<file path="src/rtl/rc_car_pkg.sv">
// Shared definitions for the RC-car control path: motion codes, keyboard
// command codes, motor-driver FSM states and the H-bridge pin map.
package rc_car_pkg;

  // Motion states produced by the command decoder
  localparam logic [2:0] STOP     = 3'd0;
  localparam logic [2:0] FORWARD  = 3'd1;
  localparam logic [2:0] BACKWARD = 3'd2;
  localparam logic [2:0] GO_LEFT  = 3'd3;
  localparam logic [2:0] GO_RIGHT = 3'd4;

  // ASCII command keys decoded upstream
  localparam logic [7:0] KEY_Q     = 8'h71;
  localparam logic [7:0] KEY_W     = 8'h77;
  localparam logic [7:0] KEY_E     = 8'h65;
  localparam logic [7:0] KEY_R     = 8'h72;
  localparam logic [7:0] KEY_SPACE = 8'h20;

  // Motor driver sequencing states
  typedef enum logic [1:0] {
    IDLE  = 2'd0,
    RUN   = 2'd1,
    DRAIN = 2'd2,
    DEAD  = 2'd3
  } drv_state_t;

  // {IN1,IN2,IN3,IN4}: left = IN1/IN2, right = IN3/IN4; 10 fwd, 01 rev
  function automatic logic [3:0] dir_to_pins(input logic [2:0] cmd);
    logic [3:0] pins;
    case (cmd)
      FORWARD:  pins = 4'b1010;
      BACKWARD: pins = 4'b0101;
      GO_LEFT:  pins = 4'b0110;
      GO_RIGHT: pins = 4'b1001;
      default:  pins = 4'b0000;
    endcase
    return pins;
  endfunction

endpackage

</file>
<file path="src/rtl/rc_pwm_gen.sv">
// Free-running PWM: pcnt counts 0..PWM_PERIOD-1, output is the registered
// compare pcnt < duty. cut forces the output low on the next edge.
module rc_pwm_gen #(
  parameter int unsigned PWM_PERIOD = 100,
  parameter int unsigned DW         = $clog2(PWM_PERIOD + 1)
) (
  input  logic          clk,
  input  logic          rst,
  input  logic          cut,
  input  logic [DW-1:0] duty,
  output logic          pwm
);

  localparam logic [DW-1:0] PCNT_LAST = DW'(PWM_PERIOD - 1);

  logic [DW-1:0] pcnt;

  // Period counter, wraps after PWM_PERIOD-1
  always_ff @(posedge clk) begin
    if (rst)                    pcnt <= '0;
    else if (pcnt == PCNT_LAST) pcnt <= '0;
    else                        pcnt <= pcnt + 1'b1;
  end

  // Registered compare; duty=0 never fires, duty=PWM_PERIOD always fires
  always_ff @(posedge clk) begin
    if (rst || cut) pwm <= 1'b0;
    else            pwm <= (pcnt < duty);
  end

endmodule

</file>
<file path="src/rtl/rc_motor_driver.sv">
// Dual H-bridge driver: duty ramp, drain + dead-time on direction changes,
// immediate cut-off on a crash while forward motion is involved.
module rc_motor_driver
  import rc_car_pkg::*;
#(
  parameter int unsigned PWM_PERIOD = 100,
  parameter int unsigned RAMP_DIV   = 1000,
  parameter int unsigned DEADTIME   = 5000,
  parameter int unsigned DUTY_FWD   = 80,
  parameter int unsigned DUTY_TURN  = 50,
  localparam int unsigned DW        = $clog2(PWM_PERIOD + 1)
) (
  input  logic          clk,
  input  logic          rst,
  input  logic [2:0]    cmd_state,
  input  logic          is_crush,
  output logic [3:0]    motor_in,
  output logic          ena,
  output logic          enb,
  output logic [DW-1:0] duty,
  output logic          busy
);

  localparam int unsigned RW = (RAMP_DIV > 1) ? $clog2(RAMP_DIV) : 1;
  localparam int unsigned TW = (DEADTIME > 1) ? $clog2(DEADTIME) : 1;

  localparam logic [RW-1:0] RAMP_LAST  = RW'(RAMP_DIV - 1);
  localparam logic [TW-1:0] DEAD_LAST  = TW'(DEADTIME - 1);
  localparam logic [DW-1:0] DUTY_FWD_W = DW'(DUTY_FWD);
  localparam logic [DW-1:0] DUTY_TRN_W = DW'(DUTY_TURN);

  drv_state_t    state;
  logic [2:0]    cur_dir;
  logic [RW-1:0] ramp_cnt;
  logic [TW-1:0] dead_cnt;

  logic [2:0]    cmd_eff;
  logic          crash;
  logic [DW-1:0] target;
  logic [DW-1:0] duty_next;
  logic [RW-1:0] ramp_next;
  logic          pwm;

  // Command sanitising: unknown codes stop, forward is refused while crashed
  always_comb begin
    cmd_eff = (cmd_state > GO_RIGHT) ? STOP : cmd_state;
    if (is_crush && (cmd_eff == FORWARD)) cmd_eff = STOP;
  end

  // Cut-off only matters while the bridge may be powered (RUN/DRAIN); in DEAD
  // and IDLE duty is already 0 and the forward mask keeps it from restarting.
  always_comb begin
    crash = is_crush && ((state == RUN) || (state == DRAIN)) &&
            ((cur_dir == FORWARD) || (cmd_state == FORWARD));
  end

  // Ramp target and one saturating step toward it per ramp wrap
  always_comb begin
    target = '0;
    if (cmd_eff == cur_dir)
      target = ((cur_dir == FORWARD) || (cur_dir == BACKWARD)) ? DUTY_FWD_W : DUTY_TRN_W;
    ramp_next = (ramp_cnt == RAMP_LAST) ? '0 : ramp_cnt + 1'b1;
    duty_next = duty;
    if (ramp_cnt == RAMP_LAST) begin
      if (duty < target)      duty_next = duty + 1'b1;
      else if (duty > target) duty_next = duty - 1'b1;
    end
  end

  // Sequencing FSM with registered pins, duty and busy
  always_ff @(posedge clk) begin
    if (rst) begin
      state    <= IDLE;
      cur_dir  <= STOP;
      duty     <= '0;
      ramp_cnt <= '0;
      dead_cnt <= '0;
      motor_in <= '0;
      busy     <= 1'b0;
    end else if (crash) begin
      state    <= DEAD;
      cur_dir  <= STOP;
      duty     <= '0;
      ramp_cnt <= '0;
      dead_cnt <= DEAD_LAST;
      motor_in <= '0;
      busy     <= 1'b1;
    end else begin
      case (state)
        IDLE: begin
          duty     <= '0;
          ramp_cnt <= '0;
          busy     <= 1'b0;
          if (cmd_eff != STOP) begin
            cur_dir  <= cmd_eff;
            motor_in <= dir_to_pins(cmd_eff);
            state    <= RUN;
          end else begin
            motor_in <= '0;
          end
        end
        RUN: begin
          if ((cmd_eff == STOP) && (duty == '0)) begin
            state    <= IDLE;
            cur_dir  <= STOP;
            motor_in <= '0;
            ramp_cnt <= '0;
          end else begin
            duty     <= duty_next;
            ramp_cnt <= ramp_next;
            if ((cmd_eff != cur_dir) && (cmd_eff != STOP)) begin
              state <= DRAIN;
              busy  <= 1'b1;
            end
          end
        end
        DRAIN: begin
          if (cmd_eff == cur_dir) begin
            state    <= RUN;
            busy     <= 1'b0;
            duty     <= duty_next;
            ramp_cnt <= ramp_next;
          end else if (duty == '0) begin
            state    <= DEAD;
            motor_in <= '0;
            dead_cnt <= DEAD_LAST;
            ramp_cnt <= '0;
          end else begin
            duty     <= duty_next;
            ramp_cnt <= ramp_next;
          end
        end
        DEAD: begin
          duty     <= '0;
          ramp_cnt <= '0;
          if (dead_cnt == '0) begin
            busy <= 1'b0;
            if (cmd_eff == STOP) begin
              state   <= IDLE;
              cur_dir <= STOP;
            end else begin
              state    <= RUN;
              cur_dir  <= cmd_eff;
              motor_in <= dir_to_pins(cmd_eff);
            end
          end else begin
            dead_cnt <= dead_cnt - 1'b1;
          end
        end
        default: state <= IDLE;
      endcase
    end
  end

  rc_pwm_gen #(
    .PWM_PERIOD(PWM_PERIOD),
    .DW        (DW)
  ) u_pwm (
    .clk (clk),
    .rst (rst),
    .cut (crash),
    .duty(duty),
    .pwm (pwm)
  );

  assign ena = pwm;
  assign enb = pwm;

endmodule

</file>
<file path="config.mk">
export PLATFORM = ihp-sg13g2
export DESIGN_NAME = rc_motor_driver
export DESIGN_NICKNAME = d
export VERILOG_FILES = /design/src/rtl/rc_car_pkg.sv /design/src/rtl/rc_pwm_gen.sv /design/src/rtl/rc_motor_driver.sv
export SDC_FILE = /design/constraint.sdc
export NUM_CORES = 1
export LEC_CHECK = 0
export CORE_MARGIN = 24
export CORE_UTILIZATION = 40
export DETAILED_ROUTE_END_ITERATION = 10
export DONT_BUFFER_PORTS = 1
export PLACE_DENSITY = 0.54
export SLEW_MARGIN = 20
export SYNTH_ARGS = -nofsm -noshare
export SYNTH_HDL_FRONTEND = slang
export SYNTH_HIERARCHICAL = 1
export SYNTH_SLANG_ARGS = --single-unit
</file>
<file path="constraint.sdc">
create_clock -name clk -period 2.2 [get_ports clk]
set_input_delay 0.22 -clock clk [delete_from_list [all_inputs] [get_ports clk]]
set_output_delay 0.22 -clock clk [all_outputs]
set_load 0.05 [all_outputs]
</file>
# Yosys cells after proc, flatten, opt, wreduce, memory -nomap -nowiden
# Index checks and enable logic that the tools add are counted.
# Widths: inputs -> output; s select.
# op_classes
add_sub_neg,5
n_lt_le_gt_ge,4
n_eq_ne,34
mux,49
reduce_logical,27
# op_table
cell,n
$mux 7,8
$mux 13,4
$mux 10,4
$pmux 4 s4,2
$pmux 10 s3,1
$pmux 13 s2,1
$mux 4,6
$pmux 7 s3,1
$reduce_and 4->1,5
$mux 3,6
$ne 3x2->1 const B,5
$add 7x1->7 const B,2
$lt 7x7->1,2
$mux 2,7
$logic_not 13->1,1
$sub 13x1->13 const B,1
$eq 3x1->1 const B,4
$ne 2x2->1 const B,6
$add 10x1->10 const B,1
$eq 10x10->1 const B,1
$eq 3x2->1 const B,3
$ne 3x1->1 const B,3
$pmux 3 s3,1
$reduce_bool 3->1,3
24 further kinds,41
# totals
reg_bits,48
inputBits,6
output_inout_bits,14
word_cells,129

# Depth between registers and ports, before layout
# depth
depth_word,14
ltp_mapped,11
depth_no_buf,9

# Modules after synthesis
# Netlist, hierarchy kept.
# by_module_without_submodules
module,n_inst,cells_per_inst,area_per_inst_um2,seq_area_each_um2
rc_motor_driver,1,354,4969.1,1959.6
rc_pwm_gen,1,52,807.4,391.9

# Least setup slack after synthesis
# Ideal clock, no wire load.
# synth_timing
path_kind,register to register
from,register duty[3]
to,register duty[1]
setup_time_ps,122
arrival_ps,1569
required_time_ps,2078
slack_ps,509
path_stages_with_launch,12
n_path_buf,2
synth_period_minus_slack_ps,1691
path_cell_list,dfrbpq_1 > buf_1 > nor2_1 > and2_1 > nor2b_1 > a22oi_1 > nand3_1 > a21oi_2 > buf_8 > nand2_2 > or4_1 > nand3_1
# synth_via
elab_chain_cells,7
elab_cells_between_ends,14
classes_between,2 x order compare; 2 x eq/ne; 7 x mux; 3 x reduce/logical
# synth_rtl
element,line,text
from (decl),rc_motor_driver.sv:20,"output logic [DW-1:0] duty,"
from (signal assigned),rc_motor_driver.sv:109,duty <= duty_next;
from (signal assigned),rc_motor_driver.sv:121,duty <= duty_next;
from (signal assigned),rc_motor_driver.sv:129,duty <= duty_next;
$gt 7x7->1,rc_motor_driver.sv:66,else if (duty > target) duty_next = duty - 1'b1;
$mux 7,rc_motor_driver.sv:66,
$mux 7,rc_motor_driver.sv:65,if (duty < target) duty_next = duty + 1'b1;
$mux 7,rc_motor_driver.sv:64,if (ramp_cnt == RAMP_LAST) begin
$mux 7,rc_motor_driver.sv:123,end else if (duty == '0) begin
$mux 7,rc_motor_driver.sv:118,if (cmd_eff == cur_dir) begin
$pmux 7 s3,rc_motor_driver.sv:89,case (state)
# Parallel ways exist; a longest one is shown, timed or not. The select of a mux whose other input is x is not followed.
# A chain may end at the register's enable or synchronous reset.

# Worst setup path in the final report
# layout_timing
from,register cur_dir[2]
to,register duty[4]
# layout_via
elab_chain_cells,11
elab_cells_between_ends,20
classes_between,2 x order compare; 4 x eq/ne; 9 x mux; 5 x reduce/logical
# layout_rtl
element,line,text
from (decl),rc_motor_driver.sv:33,logic [2:0] cur_dir;
from (signal assigned),rc_motor_driver.sv:95,cur_dir <= cmd_eff;
from (signal assigned),rc_motor_driver.sv:143,cur_dir <= cmd_eff;
$eq 3x1->1 or $eq 3x2->1 (tied branches),"rc_motor_driver.sv:54, rc_motor_driver.sv:61",
$logic_or 1x1->1,rc_motor_driver.sv:61,target = ((cur_dir == FORWARD) || (cur_dir == BACKWARD)) ? DUTY_FWD_W : DUTY_TRN_W;
$mux 7,rc_motor_driver.sv:61,
$mux 7,rc_motor_driver.sv:60,if (cmd_eff == cur_dir)
$gt 7x7->1,rc_motor_driver.sv:66,
$mux 7,rc_motor_driver.sv:66,
$mux 7,rc_motor_driver.sv:65,
$mux 7,rc_motor_driver.sv:64,
$mux 7,rc_motor_driver.sv:123,
$mux 7,rc_motor_driver.sv:118,
$pmux 7 s3,rc_motor_driver.sv:89,
# Parallel ways exist; a longest one is shown, timed or not. The select of a mux whose other input is x is not followed.

==> qor.csv <==
metric,value,unit
status,completed,
Tapcells,0,
CTS Buffer Depth,2,
Global Route Usage Sum,0.0517,
complex-gate fraction of the synthesized area,0.153,
antenna cells,0,
WS Path Type,reg2reg,
Tmin final,1.98,ns
# hold bufs at CTS,0,
post-cts resize count,0,
clock sinks,48,
DRT Metal2 WL,5.11,mm
"Remaining Overflow, GRT",0,
Simple-Gate Fraction of Synth Area,0.330,
Via density,6.05,
XOR/XNOR Fraction of Synth Area,0.0452,
cell area after synthesis,5780,um2
Max-Cap Viols,0,
GR peak layer,Metal2,
drt pass-1 iters,4,
port buffer count,0,
worst-margin pin slew,0.444,ns
DR iter-0 viols,116,
Ports,20,
Yosys reg bits,48,
Final Cycle Share,0.900,
DRC violations left,0,
initial core utilization,0.411,
fin nets,480,
first-pass GRT wire length,17.5,mm
worst path required time,2.32,ns
proportion of netlist area held by the largest area contributor,0.407,
hold_ws,0.0339,ns
Clock Latency Late Sink,0.23,ns
share of cells above drive strength 1,0.0508,
synth unique cells,40,
FP Rows,31,
number of global-route vias before repair,2985,
clk root buf,buf_4,
Metal4 Use GR,0.000158,
H-tree depth,3,
post-route ant nets,0,
max frequency,0.505,GHz
max-fanout violation count,0,
initial antenna violation count,0,
CP Capture Type,flop,
Metal4 WL,180,um
Die Ht,168,um
largest net degree at the start of global routing,20,
Pwr Density,555,nW/um2
Die Area,28300,um2
RSZ-0062 raised after global routing,false,
worst vdd ir,6.34,mV
final setup TNS,0,ns
Metal3 WL,5.12,mm
CTS Buf Count,9,
Syn Area/Cell,14.2,um2
synth top area cells,"dfrbpq_1 41%, nor2_1 7.0%, o21ai_1 4.7%, a21oi_1 3.8%, nand2b_1 3.6%",
Fill cells,904,
largest family of logic cells by synthesized area,simple AND/OR/NAND/NOR gates,
GR Layer Usage Metal2,0.115,
Post-CTS Setup Inserts,0,
CP arrival,2.10,ns
CP max FO,8,
Main synth FF type,dfrbpq_1,
CP Launch Type,flop,
Metal3 usage,0.0931,
leakage power,496,nW
final hold viol count,0,
worst hold path class,in2reg,
Worst-path clk slew,0.05,ns
Total Wirelength,10.4,mm
Final Max Slew Viols,0,
Final Wtd Congestion,0.484,
final setup fails,0,
Die Wd,168,um
WL per Instance,22.1,um
DP HPWL,8.05,mm
cells after synthesis,406,
warnings from Yosys,4,
Setup Skew,0.00616,ns
mux cell area share after synthesis,0.0223,
Worst slew margin,0.823,
CTS tree,built,
core area,14100,um2
largest area contributor in the netlist,dfrbpq_1,
vias,2856,
area grow syn2layout,9.08,%
"Seq/Total Area, Yosys",0.407,
stage by stage:
step                      utilization  worst slack (ns)  total power [mW]  cells  area, um2
final                           0.448             0.221              3.50    472       6300
after global routing            0.448            0.0582              3.77    472       6300
after CTS                       0.448             0.234              3.52    472       6300
after detailed placement        0.439             0.216              3.17    463       6170
after global placement          0.439             0.260              3.17    463       6170
after floorplan                     -             0.509              2.81    452       6110
synthesized netlist by cell type, types with 7 or more instances:
cell,n
nor4_1,10
nand2_1,27
a22oi_1,16
a21oi_1,24
nor3_1,18
inv_1,17
nand4_1,7
nand3_1,18
nand2b_1,23
nor2b_1,12
and2_1,10
dfrbpq_1,48
xnor2_1,12
buf_1,12
o21ai_1,30
nor2_1,56
a221oi_1,7
worst paths after layout:
| kind | startpoint | end | slack, ns | depth (start not counted) |
|---|---|---|---|---|
| hold reg to reg | dead_cnt[5] | dead_cnt[5] | 0.30 | 2 |
| hold / removal | rst | u_pwm/pcnt[0] | 0.03 | 1 |
| setup / recovery | cur_dir[2] | duty[4] | 0.22 | 11 |
| setup reg to reg | cur_dir[2] | duty[4] | 0.22 | 11 |
critical path, stage by stage, from the launching register on:
cell and delay, ns:
dfrbpq_1 0.23, inv_1 0.07, nor4_1 0.21, a221oi_1 0.15, buf_1 0.14, nor3_1 0.21
mux2_1 0.22, a21oi_2 0.18, buf_1 0.17, nand2_1 0.08, mux2_1 0.13, and4_1 0.09
state kept, by name, summed over array words and instances (netlist names):
signal / count
busy: 1
motor_in: 4
u_pwm/pcnt: 7
dead_cnt: 13
u_pwm/pwm: 1
ramp_cnt: 10
duty: 7
cur_dir: 3
state: 2
cells by family after synthesis:
family / Yosys count
buffers and inverters: 33
other: 2
AND/OR/NAND/NOR: 212
AO/OA/AOI/OAI: 86
multiplexers: 7
flip-flops: 48
XOR/XNOR: 18
cells in the final DEF (no fill, tap or decap), drive strengths merged, types with 9 or more instances in the layout:
cell type	Yosys	routed
a21oi	26	26
a22oi	16	16
and2	10	10
buf	15	35
dfrbpq	48	48
inv	18	18
nand2	28	28
nand2b	24	24
nand3	18	18
nor2	57	57
nor2b	14	14
nor3	18	18
nor4	11	11
o21ai	30	30
or2	9	9
tiehi	2	48
xnor2	12	12
metal layers:
| layer | up-vias | share of wire |
|---|---|---|
| Metal3 | 28 | 0.49 |
| Metal1 | 1542 | - |
| Metal5 | - | 0 |
| Metal2 | 1286 | 0.49 |
| Metal4 | 0 | 0.017 |
layout make-up:
type / count / area, um2 / share of cell area
repair buffers: 26 / 189 / 0.0299
flip-flops and latches: 48 / 2350 / 0.373
multi-input cells: 323 / 3180 / 0.505
tie cells: 48 / 348 / 0.0553
clock buffers: 9 / 131 / 0.0207
inverters: 18 / 99.8 / 0.0158
power breakdown:
part / switching [mW] / internal [mW]
clock network: 0.191 / 0.151
logic: 1.01 / 0.635
registers: 0.130 / 1.38
(Power assumes the default switching activity.)
